$ cat src/rtl/btb_pkg.sv
// Shared types for the BTB write side.
// Index width helper, update record and FSM encoding.
package btb_pkg;

  function automatic int idx_w(input int depth);
    return (depth > 1) ? $clog2(depth) : 1;
  endfunction

  typedef struct packed {
    logic [31:0] pc;
    logic [31:0] target;
    logic        taken;
  } btb_upd_t;

  typedef enum logic [1:0] {
    IDLE,
    PROBE,
    WRITE
  } btb_upd_state_e;

endpackage

$ cat src/rtl/plru_tree.sv
// Tree pseudo-LRU state for a fully associative array.
// Node bit 0 steers the victim search into the left subtree.
module plru_tree
  import btb_pkg::*;
#(
  parameter  int DEPTH = 8,
  localparam int IW    = idx_w(DEPTH)
) (
  input  logic          clk,
  input  logic          rst_n,
  input  logic          clear,
  input  logic          touch_a_en,
  input  logic [IW-1:0] touch_a_idx,
  input  logic          touch_b_en,
  input  logic [IW-1:0] touch_b_idx,
  output logic [IW-1:0] victim
);

  logic [DEPTH-2:0] bits_q;
  logic [DEPTH-2:0] bits_d;

  // Heap-ordered nodes: node n lives at bit n-1.
  function automatic logic [DEPTH-2:0] touch(
    input logic [DEPTH-2:0] b,
    input logic [IW-1:0]    idx
  );
    logic [DEPTH-2:0] r;
    int               node;
    r    = b;
    node = 1;
    for (int l = 0; l < IW; l++) begin
      r[node-1] = ~idx[IW-1-l];
      node      = 2 * node + int'(idx[IW-1-l]);
    end
    return r;
  endfunction

  always_comb begin
    bits_d = bits_q;
    if (touch_a_en) bits_d = touch(bits_d, touch_a_idx);
    if (touch_b_en) bits_d = touch(bits_d, touch_b_idx);
    if (clear)      bits_d = '0;
  end

  always_comb begin
    int node;
    node = 1;
    for (int l = 0; l < IW; l++) begin
      node = 2 * node + int'(bits_q[node-1]);
    end
    victim = IW'(node - DEPTH);
  end

  always_ff @(posedge clk or negedge rst_n) begin
    if (!rst_n) bits_q <= '0;
    else        bits_q <= bits_d;
  end

endmodule

$ cat src/rtl/btb_update_unit.sv
// BTB write side: queues resolved branches, probes tags,
// then issues one allocate/retarget/invalidate write.
module btb_update_unit
  import btb_pkg::*;
#(
  parameter  int BTB_DEPTH  = 8,
  parameter  int FIFO_DEPTH = 4,
  localparam int IDX_W      = idx_w(BTB_DEPTH)
) (
  input  logic             clk,
  input  logic             rst_n,
  input  logic             upd_valid,
  output logic             upd_ready,
  input  logic [31:0]      upd_pc,
  input  logic [31:0]      upd_target,
  input  logic             upd_taken,
  input  logic             lkp_hit,
  input  logic [IDX_W-1:0] lkp_idx,
  output logic             probe_valid,
  output logic [31:0]      probe_pc,
  input  logic             probe_hit,
  input  logic [IDX_W-1:0] probe_idx,
  output logic             wr_en,
  output logic [IDX_W-1:0] wr_idx,
  output logic             wr_valid,
  output logic [31:0]      wr_pc,
  output logic [31:0]      wr_target,
  input  logic             flush,
  output logic             flush_out
);

  localparam int PTR_W = idx_w(FIFO_DEPTH);
  localparam int CNT_W = $clog2(FIFO_DEPTH + 1);
  localparam logic [CNT_W-1:0] FULL = CNT_W'(FIFO_DEPTH);

  btb_upd_state_e   state_q, state_d;
  btb_upd_t         fifo_q [FIFO_DEPTH];
  btb_upd_t         work_q;
  logic [PTR_W-1:0] rd_ptr_q, wr_ptr_q;
  logic [CNT_W-1:0] cnt_q;
  logic [BTB_DEPTH-1:0] valid_q;

  logic             push, pop;
  logic [IDX_W-1:0] victim, free_idx, sel_idx;
  logic             free_found, do_write, sel_valid;
  logic [IDX_W-1:0] wr_idx_q;
  logic             wr_valid_q;
  logic [31:0]      wr_pc_q, wr_target_q;
  logic             flush_q;

  assign upd_ready = (cnt_q != FULL) && !flush;
  assign push      = upd_valid && upd_ready;
  assign pop       = (state_q == IDLE) && (cnt_q != '0) && !flush;

  always_ff @(posedge clk or negedge rst_n) begin
    if (!rst_n) begin
      rd_ptr_q <= '0;
      wr_ptr_q <= '0;
      cnt_q    <= '0;
      for (int i = 0; i < FIFO_DEPTH; i++) fifo_q[i] <= '0;
    end else if (flush) begin
      rd_ptr_q <= '0;
      wr_ptr_q <= '0;
      cnt_q    <= '0;
    end else begin
      if (push) begin
        fifo_q[wr_ptr_q] <= '{upd_pc, upd_target, upd_taken};
        wr_ptr_q         <= wr_ptr_q + 1'b1;
      end
      if (pop) rd_ptr_q <= rd_ptr_q + 1'b1;
      unique case ({push, pop})
        2'b10:   cnt_q <= cnt_q + 1'b1;
        2'b01:   cnt_q <= cnt_q - 1'b1;
        default: cnt_q <= cnt_q;
      endcase
    end
  end

  // Scan downward so the lowest invalid index wins.
  always_comb begin
    free_found = 1'b0;
    free_idx   = '0;
    for (int i = BTB_DEPTH - 1; i >= 0; i--) begin
      if (!valid_q[i]) begin
        free_found = 1'b1;
        free_idx   = IDX_W'(i);
      end
    end
  end

  always_comb begin
    do_write  = 1'b0;
    sel_idx   = victim;
    sel_valid = 1'b0;
    unique case (1'b1)
      work_q.taken && probe_hit: begin
        do_write  = 1'b1;
        sel_idx   = probe_idx;
        sel_valid = 1'b1;
      end
      work_q.taken && !probe_hit: begin
        do_write  = 1'b1;
        sel_idx   = free_found ? free_idx : victim;
        sel_valid = 1'b1;
      end
      !work_q.taken && probe_hit: begin
        do_write  = 1'b1;
        sel_idx   = probe_idx;
      end
      default: ;
    endcase
  end

  always_comb begin
    state_d = state_q;
    unique case (state_q)
      IDLE:    if (pop) state_d = PROBE;
      PROBE:   state_d = do_write ? WRITE : IDLE;
      WRITE:   state_d = IDLE;
      default: state_d = IDLE;
    endcase
    if (flush) state_d = IDLE;
  end

  assign probe_valid = (state_q == PROBE);
  assign probe_pc    = probe_valid ? work_q.pc : '0;
  assign wr_en       = (state_q == WRITE) && !flush;
  assign wr_idx      = wr_idx_q;
  assign wr_valid    = wr_valid_q;
  assign wr_pc       = wr_pc_q;
  assign wr_target   = wr_target_q;
  assign flush_out   = flush_q;

  always_ff @(posedge clk or negedge rst_n) begin
    if (!rst_n) begin
      state_q     <= IDLE;
      work_q      <= '0;
      wr_idx_q    <= '0;
      wr_valid_q  <= 1'b0;
      wr_pc_q     <= '0;
      wr_target_q <= '0;
      valid_q     <= '0;
      flush_q     <= 1'b0;
    end else begin
      state_q <= state_d;
      flush_q <= flush;
      if (flush) begin
        work_q  <= '0;
        valid_q <= '0;
      end else begin
        if (pop) work_q <= fifo_q[rd_ptr_q];
        if (probe_valid && do_write) begin
          wr_idx_q    <= sel_idx;
          wr_valid_q  <= sel_valid;
          wr_pc_q     <= work_q.pc;
          wr_target_q <= work_q.target;
        end
        if (wr_en) valid_q[wr_idx_q] <= wr_valid_q;
      end
    end
  end

  plru_tree #(.DEPTH(BTB_DEPTH)) u_plru (
    .clk         (clk),
    .rst_n       (rst_n),
    .clear       (flush),
    .touch_a_en  (lkp_hit),
    .touch_a_idx (lkp_idx),
    .touch_b_en  (wr_en && wr_valid_q),
    .touch_b_idx (wr_idx_q),
    .victim      (victim)
  );

endmodule

$ cat config.mk
export PLATFORM = ihp-sg13g2
export DESIGN_NAME = btb_update_unit
export DESIGN_NICKNAME = d
export VERILOG_FILES = /design/src/rtl/btb_pkg.sv /design/src/rtl/plru_tree.sv /design/src/rtl/btb_update_unit.sv
export SDC_FILE = /design/constraint.sdc
export NUM_CORES = 1
export LEC_CHECK = 0
export BUFFER_PORTS_ARGS = -buffer_cell sg13g2_buf_2
export CORE_AREA = 22 22 264 267
export CTS_CLUSTER_SIZE = 6
export DETAILED_ROUTE_END_ITERATION = 6
export DIE_AREA = 0 0 286 289
export PLACE_DENSITY = 0.82
export SYNTH_ARGS = -nofsm -noshare
export SYNTH_HDL_FRONTEND = slang
export SYNTH_HIERARCHICAL = 1
export SYNTH_SLANG_ARGS = --single-unit
$ cat constraint.sdc
create_clock -name clk -period 1.55 [get_ports clk]
set_input_delay 0.155 -clock clk [delete_from_list [all_inputs] [get_ports clk]]
set_output_delay 0.155 -clock clk [all_outputs]
set_load 0.05 [all_outputs]
==> run summary, run 1 <==
status: finished, violations left
failing checks: max-fanout violations
IO Count: 181
worst skew pair latency: 0.40 ns
Max Slew Vio Count: 0
RR Endpoint: fifo_q[212]
full die area: 82650 µm²
drt via density: 6.637
syn_area_per_cell: 26.31 µm²
RSZ-0062 raised after global routing: false
final hold violations: 0
overall routed net length: 61.77 mm
setup TNS: 0 ns
VDD IR max: 11.69 mV
Placed Instances: 1611
Crit path required time: 1.83 ns
clk sinks: 418
largest net degree at the start of global routing: 17
total vias in the final route: 11807
#FFs+latches synth: 418
Critical Path Most Common Cell: buf_1
r2r startpoint: cnt_q[0]
Design Power: 35.03 mW
CP Class: flip-flop to flip-flop
cell family with most CP delay: buffers and inverters
vias in the first global route: 12738
Yosys cell types: 35
global-route wire length before repair: 95.41 mm
Metal2 Routed Length: 34.14 mm
Final nets: 1847
worst hold stages: 3
maximum clock rate: 0.7058 GHz
Metal3 wire len: 26.64 mm
Crit Path Max Fanout: 8
Pre-antenna DRT Iters: 4
dpl ws: 0.1422 ns
min cycle time layout: 1.417 ns
GRT Overall Usage: 9.760%
Area Overhead vs Synth: 22.02%
Port Buffers: 180
Seq/Total Area, Yosys: 60.20%
gate count of the mapped netlist: 1293
HP Class: primary input to flip-flop
gr ovfl total: 0
root buf cell: buf_8
Slew headroom: 83.29%
max-fanout violation count: 1
Static Leakage: 1481 nW
share of cells above drive strength 1: 19.67%
routability congestion estimate: 0.5229
routed length on Metal4: 994 µm
clock-pin slew on the worst setup and hold paths: 0.02 ns
final worst slack: 0.1332 ns
antenna diode count: 0
H-tree depth: 4
flop-to-flop setup slack: 0.13 ns
slowest cell delay on critical path: 0.26 ns
TritonCTS clock tree: built
Die Y-Extent: 289 µm
# DRC: 0
CP arrival: 1.69 ns
yosys warns: 4
Antenna Nets Post-Route: 0
Tapcells: 0
Starting Density: 58.12%
min-delay src: probe_idx[1]
initial antenna violation count: 0
DP HPWL: 44.35 mm
# Max-Cap Violations: 0
Final setup viols: 0
slowest CP cell: dfrbpq_1
Top Metal Used: Metal4
TritonCTS Buffers: 87
CP startpoint kind: flip-flop
Mapped Area: 34010 µm²
actual slew at the worst max-slew pin: 0.4189 ns
WL/cell: 34.72 µm
Worst Hold Path EP: wr_idx[1]
Reg2Reg Depth: 6
Die X: 286 µm
CTS Buffer Depth: 3
Power Density: 843.9 nW/µm²
syn_nets: 1370
Fin Clk Skew: 0.009432 ns
Final Non-Filler Cells: 1779
endpoint class of the critical path: flip-flop
Bufs and invs on worst path: 2
Period Utilization, post-route: 91.40%
Starting DRT DRC Count: 504
cell breakdown of the critical path: nor2_2, a21oi_2, nand4_1, buf_1, buf_1, mux2_1
site row count: 64
core area: 58530 µm²
==> cell usage after synthesis <==
| master | count | area, µm² |
|---|---|---|
| or4_1 | 2 | 29.03 |
| nor2_2 | 1 | 10.89 |
| or2_1 | 5 | 45.36 |
| mux2_1 | 330 | 5988 |
| nor3_1 | 10 | 90.72 |
| xnor2_1 | 3 | 43.55 |
| inv_2 | 1 | 7.258 |
| nand3b_1 | 4 | 50.80 |
| and2_1 | 40 | 362.9 |
| and3_1 | 2 | 25.40 |
| dfrbpq_1 | 418 | 20480 |
| or3_1 | 1 | 12.70 |
| buf_8 | 18 | 424.6 |
| nand2b_2 | 2 | 29.03 |
| nor4_2 | 1 | 21.77 |
| a21oi_2 | 1 | 14.52 |
| nor4_1 | 3 | 32.66 |
| a21o_1 | 4 | 50.80 |
| a22oi_1 | 3 | 32.55 |
| buf_2 | 24 | 217.7 |
| a21oi_1 | 16 | 145.2 |
| buf_1 | 24 | 174.2 |
| nor2b_2 | 1 | 12.70 |
| nand2_1 | 144 | 1045 |
| a221oi_1 | 5 | 72.58 |
| nor2_1 | 17 | 123.4 |
| buf_16 | 18 | 816.5 |
| buf_4 | 9 | 130.6 |
| nand4_1 | 4 | 43.55 |
| mux4_1 | 65 | 2477 |
| inv_1 | 15 | 81.65 |
| nor2b_1 | 2 | 18.14 |
| nand3_1 | 7 | 63.50 |
| nand2b_1 | 11 | 99.79 |
| o21ai_1 | 82 | 743.9 |
==> state kept, by name (all words and copies together), names as in the netlist <==
register,cells
fifo_q,260
cnt_q,3
work_q,65
rd_ptr_q,2
valid_q,8
wr_ptr_q,2
wr_target,32
u_plru/bits_q,7
flush_out,1
state_q,2
wr_idx,3
wr_pc,32
wr_valid,1
==> power by group <==
group	internal [mW]	total [mW]	switching, mW
clock network	9.01	12.7	3.70
registers	17.8	18.7	0.909
logic	2.02	3.65	1.63
total	28.8	35.0	6.24
==> stage by stage <==
step / hold WS, ns / instance area [µm²] / utilization, %
after floorplan: 0.1872 / 34010 / -
after global placement: 0.2869 / 35930 / 61.40
after detailed placement: 0.2939 / 35930 / 61.40
after CTS: 0.004972 / 41470 / 70.85
after global routing: 0.01031 / 41510 / 70.92
final: 0.04507 / 41510 / 70.92
==> worst max-delay path by stage <==
stage                             to        from  slack, ns  depth (start not counted)
CTS                      probe_pc[7]  state_q[1]      0.006                          6
detailed placement       fifo_q[212]   upd_valid       0.14                          7
global route            probe_pc[19]  state_q[1]       0.02                          6
finish                   fifo_q[212]    cnt_q[0]       0.13                          6
floorplan           u_plru/bits_q[3]  state_q[1]       0.14                          8
global placement          fifo_q[17]   upd_valid       0.20                          7
==> logic make-up after synthesis <==
kind of cell           share of synthesized area, %
flip-flops                                    60.20
multiplexers                                  24.88
AND/OR/NAND/NOR                               6.225
AO/OA/AOI/OAI                                 3.115
buffers and inverters                         5.446
XOR/XNOR                                     0.1280
==> per-layer routing <==
layer	vias up	global-route usage, %
Metal2	5671	24.78
Metal4	0	0.1397
Metal3	145	15.09
Metal5	-	0
Metal1	5991	-
==> cell type report <==
type	instances	area, µm²
clock buffer	97	4378
clock inverter	1	7.258
fill	2196	17020
inverter	16	90.72
multi-input combinational	766	11690
sequential	418	20480
timing repair buffer	481	4863
==> timing repair <==
action / CTS / global route
setup endpoints to repair: 30 / 30
setup buffers: 1 / 0
hold buffers: 69 / 0
endpoints found under the hold margin: 265 / 0
resized for setup: 3 / 8
==> worst min-delay path, stage by stage <==
cell and delay [ns]:
buf_2 0.05, a221oi_1 0.07, a22oi_1 0.08
==> cells in the final DEF (no fill, tap or decap), types with 10 or more instances in the layout <==
| cell | instances |
|---|---|
| mux2_1 | 330 |
| buf_4 | 16 |
| dlygate4sd3_1 | 69 |
| buf_8 | 16 |
| mux4_1 | 65 |
| inv_1 | 14 |
| buf_1 | 169 |
| dfrbpq_1 | 418 |
| o21ai_1 | 82 |
| buf_16 | 96 |
| nand2_1 | 144 |
| a21oi_1 | 16 |
| buf_2 | 212 |
| nand2b_1 | 10 |
| nor3_1 | 10 |
| and2_1 | 40 |
| nor2_1 | 17 |
(Power assumes the default switching activity.)
==> run 2, diff against run 1 <==
- CORE_AREA: 22 22 264 267 -> 22 22 262 265
- DIE_AREA: 0 0 286 289 -> 0 0 284 287
- MAX_ROUTING_LAYER: not set -> Metal4
- PLACE_DENSITY: 0.82 -> 0.83
- clock period: 1.55 -> 1.8 ns (I/O delays scaled with it)
==> run 2 against run 1 <==
The run still ends with max-fanout violations unresolved. Utilization is 0.53 points higher. Register-to-register slack improved by 0.05 ns. Non-clock buffer count fell by 12. Die area is 1.4% lower. Sequential cell count did not move. Clock skew is 0.00068 ns lower. First-iteration DRC count shrank 0.20%. Final cell count down 0.67%. Clock power decreased by 13%. Wire length increased by 2.7%. Largest power group unchanged.
==> run summary, run 2 (same netlist as run 1, synthesis figures left out) <==
status: finished, violations left
failing checks: max-fanout violations
# Max-Cap Violations: 0 (unchanged)
Static Leakage: 1448 nW (-2.2%)
Final setup viols: 0 (unchanged)
worst hold stages: 2 (-1)
Fill cells: 2155 (-1.9%)
Critical Path Most Common Cell: buf_4
CP arrival: 1.88 ns (+0.19 ns)
CP startpoint kind: flip-flop
clock-pin slew on the worst setup and hold paths: 0.02 ns (about the same)
# DRC: 0 (unchanged)
root buf cell: buf_8
routability congestion estimate: 0.6549 (+25%)
Slew headroom: 80.90% (-2.4 points)
Area Overhead vs Synth: 21.72%
max reg flops: 260 (unchanged)
total vias in the final route: 11932 (+1.1%)
Antenna Nets Post-Route: 0 (unchanged)
WL/cell: 35.90 µm (+3.4%)
worst skew pair latency: 0.40 ns (about the same)
Final nets: 1835 (-0.65%)
initial antenna violation count: 0 (unchanged)
RR Endpoint: fifo_q[124]
GRT Overall Usage: 14.02% (+4.3 points)
Most flops, register: fifo_q
H-tree depth: 4 (unchanged)
largest net degree at the start of global routing: 17 (unchanged)
overall routed net length: 63.44 mm (+2.7%)
VDD IR max: 13.80 mV (+18%)
RSZ-0062 raised after global routing: false
max-fanout violation count: 1 (unchanged)
Fin Clk Skew: 0.008755 ns (-0.0006775 ns)
Crit path required time: 2.07 ns (+0.24 ns)
DP HPWL: 44.57 mm (+0.50%)
Crit Path Max Fanout: 8 (unchanged)
share of cells above drive strength 1: 19.69% (+0.020 points)
min cycle time layout: 1.614 ns (+0.1968 ns)
fin util: 71.45% (+0.53 points)
CP Class: flip-flop to flip-flop
actual slew at the worst max-slew pin: 0.4789 ns (+0.05998 ns)
Starting Density: 58.70% (+0.58 points)
vias in the first global route: 12840 (+0.80%)
CTS Buffer Depth: 3 (unchanged)
Tapcells: 0 (unchanged)
commonest non-fill, non-tap cells in the layout: dfrbpq_1 (418), mux2_1 (330), buf_2 (214)
Worst Hold Path EP: fifo_q[150]
flop-to-flop setup slack: 0.19 ns (+0.05 ns)
r2r startpoint: cnt_q[0]
slowest CP cell: dfrbpq_1
maximum clock rate: 0.6197 GHz (-12%)
clk sinks: 418 (unchanged)
gr ovfl total: 0 (unchanged)
final hold violations: 0 (unchanged)
Port Buffers: 180 (unchanged)
final worst slack: 0.1864 ns (+0.05318 ns)
drt via density: 6.753 (+1.7%)
Max Slew Vio Count: 0 (unchanged)
area post-placement: 35920 µm² (about the same)
Die Y-Extent: 287 µm (-0.69%)
Starting DRT DRC Count: 503 (-0.20%)
slowest cell delay on critical path: 0.28 ns (+0.02 ns)
Reg2Reg Depth: 7 (+1)
setup TNS: 0 ns (unchanged)
global-route wire length before repair: 96.87 mm (+1.5%)
TritonCTS Buffers: 87 (unchanged)
cell breakdown of the critical path: nor2_2, a21oi_2, nand4_1, buf_4, buf_4, buf_1, mux2_1
HP Class: primary input to flip-flop
full die area: 81510 µm² (-1.4%)
Period Utilization, post-route: 89.64% (-1.8 points)
site row count: 64 (unchanged)
Power Density: 729.9 nW/µm² (-14%)
TritonCTS clock tree: built
Die X: 284 µm (-0.70%)
most common cell after layout, fill and taps aside: dfrbpq_1
Largest regs: fifo_q x260, work_q x65
endpoint class of the critical path: flip-flop
IO Count: 181 (unchanged)
core area: 57940 µm² (-0.99%)
design area: 41400 µm² (-0.25%)
dpl ws: 0.2633 ns (+0.1211 ns)
antenna diode count: 0 (unchanged)
Pre-antenna DRT Iters: 5 (+1)
min-delay src: upd_target[19]
## run 2: cell type report
type | instances | area, µm² | area share [%]
repair buffers | 469 | 4765 | 11.51
clock buffers | 97 | 4378 | 10.57
multi-input cells | 766 | 11680 | 28.22
clock inverters | 1 | 7.258 | 0.01753
flip-flops and latches | 418 | 20480 | 49.46
inverters | 16 | 88.91 | 0.2147
## run 2: worst max-delay path, delay by kind of cell (launching register included)
kind                   cells  cell delay (ns)
buffers and inverters      3             0.48
flip-flops                 1             0.28
multiplexers               1             0.22
AND/OR/NAND/NOR            2             0.33
AO/OA/AOI/OAI              1             0.16
## run 2: where the power goes
part,switching (mW),internal (mW)
logic,1.40,1.73
clock network,3.23,7.76
registers,0.806,15.3
## run 2: per-layer routing
| metal | routed length, µm | global-route usage, % | up-vias |
|---|---|---|---|
| Metal4 | 1531 | 0.2461 | 0 |
| Metal3 | 26590 | 15.16 | 217 |
| Metal2 | 35320 | 26.33 | 5735 |
| Metal1 | - | - | 5980 |
| Metal5 | 0 | - | - |
## run 2: how the worst max path moves through the flow
stage               startpoint                to  cells past startpoint
finish                cnt_q[0]       fifo_q[124]                      7
global route        state_q[1]      probe_pc[22]                      6
CTS                 state_q[1]       probe_pc[6]                      6
detailed placement   upd_valid       fifo_q[122]                      8
global placement     upd_valid       fifo_q[100]                      8
floorplan           state_q[1]  u_plru/bits_q[3]                      8
## run 2: through the flow
stage               hold WS (ns)  std cells  power, mW
floorplan                 0.2122       1293      18.13
global placement          0.2864       1602      18.97
detailed placement        0.2898       1602      19.12
CTS                     0.001058       1766      30.22
global route            0.003731       1767      30.93
finish                   0.02772       1767      30.22
## run 2: what timing repair did
| item | CTS | global route |
|---|---|---|
| endpoints found under the hold margin | 222 | 3 |
| setup buffers | 0 | 0 |
| hold buffers | 66 | 1 |
| resized for setup | 0 | 1 |
| setup endpoints to repair | 0 | 1 |
==> run 3, diff against run 2 <==
- HOLD_SLACK_MARGIN: not set -> 0.15
==> run 3 against run 2 <==
The flow still finishes with violations (max-fanout violations). Critical path depth increased by 2. Combinational power about the same. First-iteration DRC count increased by 7.2%. Final cell count increased by 0.74%. Sequential share of layout area decreased by 0.25 points. Sequential cell count unchanged. Sequential power about the same. Cell area increased by 0.52%. Critical endpoint unchanged. Largest cell class unchanged.
==> run summary, run 3 (same netlist as run 1, synthesis figures left out) <==
status: finished, violations left
failing checks: max-fanout violations
setup TNS: 0 ns (unchanged)
Period Utilization, post-route: 90.64% (+1.0 points)
vias in the first global route: 12905 (+0.51%)
max reg flops: 260 (unchanged)
Static Leakage: 1439 nW (-0.62%)
commonest non-fill, non-tap cells in the layout: dfrbpq_1 (418), mux2_1 (330), buf_2 (214)
CP Class: primary input to flip-flop
Int Power: 24.80 mW (about the same)
HP Class: primary input to async pin
Hold WS: 0.2111 ns (+0.1834 ns)
full die area: 81510 µm² (unchanged)
setup bufs post-CTS: 0 (unchanged)
Bufs and invs on worst path: 6 (+3)
Power Density: 726.8 nW/µm² (-0.43%)
Clock Power Share: 36.3% (about the same)
overall routed net length: 63.77 mm (+0.51%)
slowest CP cell: dlygate4sd3_1
TritonCTS clock tree: built
Area Overhead vs Synth: 22.34%
Fill cells: 2141 (-0.65%)
Sw Share: 17.98% (about the same)
H-tree depth: 4 (unchanged)
min cycle time layout: 1.631 ns (+0.01793 ns)
Final setup viols: 0 (unchanged)
Pre-antenna DRT Iters: 5 (unchanged)
# Max-Cap Violations: 0 (unchanged)
WL/cell: 35.82 µm (-0.22%)
Crit Path Max Fanout: 7 (-1)
slowest cell delay on critical path: 0.38 ns (+0.10 ns)
Most flops, register: fifo_q
clock-pin slew on the worst setup and hold paths: 0.02 ns (about the same)
Die X: 284 µm (unchanged)
site row count: 64 (unchanged)
Die Y-Extent: 287 µm (unchanged)
VDD IR max: 13.81 mV (+0.12%)
most common cell after layout, fill and taps aside: dfrbpq_1
total vias in the final route: 12017 (+0.71%)
Starting DRT DRC Count: 539 (+7.2%)
drt via density: 6.751 (about the same)
share of cells above drive strength 1: 19.61% (-0.088 points)
CP arrival: 1.90 ns (+0.02 ns)
multi-input logic area: 11690 µm² (about the same)
RSZ-0062 raised after global routing: false
CTS Buffer Depth: 3 (unchanged)
Tapcells: 0 (unchanged)
DP HPWL: 44.57 mm (unchanged)
largest net degree at the start of global routing: 17 (unchanged)
Fin Clk Skew: 0.008174 ns (-0.0005813 ns)
TritonCTS Buffers: 87 (unchanged)
Starting Density: 58.70% (unchanged)
final hold violations: 0 (unchanged)
Antenna Nets Post-Route: 0 (unchanged)
FF/Latch Area: 20480 µm² (unchanged)
GRT Overall Usage: 14.09% (+0.070 points)
endpoint class of the critical path: flip-flop
maximum clock rate: 0.6129 GHz (-1.1%)
Critical Path Most Common Cell: buf_4
Largest regs: fifo_q x260, work_q x65
CP startpoint kind: primary input
antenna diode count: 0 (unchanged)
dpl ws: 0.2633 ns (unchanged)
Crit path required time: 2.07 ns (about the same)
actual slew at the worst max-slew pin: 0.2987 ns (-0.1801 ns)
clk sinks: 418 (unchanged)
final worst slack: 0.1685 ns (-0.01793 ns)
Final nets: 1848 (+0.71%)
IO Count: 181 (unchanged)
routability congestion estimate: 0.6549 (unchanged)
Psw: 5.439 mW (about the same)
sequential power share: 53.2% (about the same)
global-route wire length before repair: 97.35 mm (+0.50%)
cell family with most CP delay: buffers and inverters
cell breakdown of the critical path: dlygate4sd3_1, buf_2, inv_1, a21oi_2, nand4_1, buf_4, buf_4, buf_1, mux2_1
Port Buffers: 180 (unchanged)
combinational share of power: 10.4% (about the same)
worst skew pair latency: 0.40 ns (about the same)
initial antenna violation count: 0 (unchanged)
max-fanout violation count: 1 (unchanged)
core area: 57940 µm² (unchanged)
gr ovfl total: 0 (unchanged)
root buf cell: buf_8
Max Slew Vio Count: 0 (unchanged)
Slew headroom: 88.09% (+7.2 points)
# DRC: 0 (unchanged)
==> run 3: cell count changes in the layout (fill, tap and decap cells not counted) <==
cell	change
dlygate4sd3_1	+13
or3_2	+1
or3_1	-1
==> run 3: per-stage QoR <==
step	cell area, µm²	power (mW)	std cells	util, %
6_report	41620	30.24	1780	71.82
5_1_grt	41620	30.96	1780	71.82
4_1_cts	41610	30.24	1780	71.81
3_5_place_dp	35920	19.12	1602	61.99
3_3_place_gp	35920	18.97	1602	61.99
2_1_floorplan	34010	18.13	1293	-
==> run 3: metal layers <==
metal | GRT usage, % | vias up | wire (µm)
Metal2 | 26.52 | 5752 | 35400
Metal4 | 0.2461 | 0 | 1685
Metal1 | - | 6007 | -
Metal3 | 15.19 | 258 | 26680
Metal5 | - | - | 0
==> run 3: cell type report <==
type	instances	area share, %
multi-input combinational	766	28.08
inverter	16	0.2136
sequential	418	49.21
clock buffer	97	10.52
timing repair buffer	482	11.96
clock inverter	1	0.01744
==> run 3: repair_timing <==
action                                  CTS  global route
hold buffers                             80             0
endpoints found under the setup margin    0             2
gates resized for setup                   0             2
endpoints found under the hold margin   278             0
==> run 3: power by group through the flow <==
| stage | clock network, mW | logic (mW) | registers [mW] |
|---|---|---|---|
| 2_1_floorplan | 0 | 1.90 | 16.2 |
| 3_3_place_gp | 0 | 2.90 | 16.1 |
| 3_5_place_dp | 0 | 2.99 | 16.1 |
| 4_1_cts | 11.0 | 3.16 | 16.1 |
| 5_1_grt | 11.4 | 3.36 | 16.2 |
| 6_report | 11.0 | 3.16 | 16.1 |
==> run 3: final timing paths <==
| kind | cells after the start | to | startpoint | slack [ns] |
|---|---|---|---|---|
| worst max-delay path | 9 | fifo_q[124] | upd_valid | 0.17 |
| worst min register to register | 2 | work_q[9] | work_q[9] | 0.29 |
| min in group clk | 2 | work_q[9] | work_q[9] | 0.29 |
| worst min-delay path | 3 | fifo_q[83] | rst_n | 0.21 |
| max in group asynchronous | 5 | fifo_q[255] | rst_n | 1.06 |
| worst max register to register | 7 | fifo_q[124] | cnt_q[0] | 0.19 |
==> run 3: tightest hold or removal path, cell delays in order <==
cell and delay [ns]:
buf_2 0.11, buf_8 0.11, buf_1 0.09
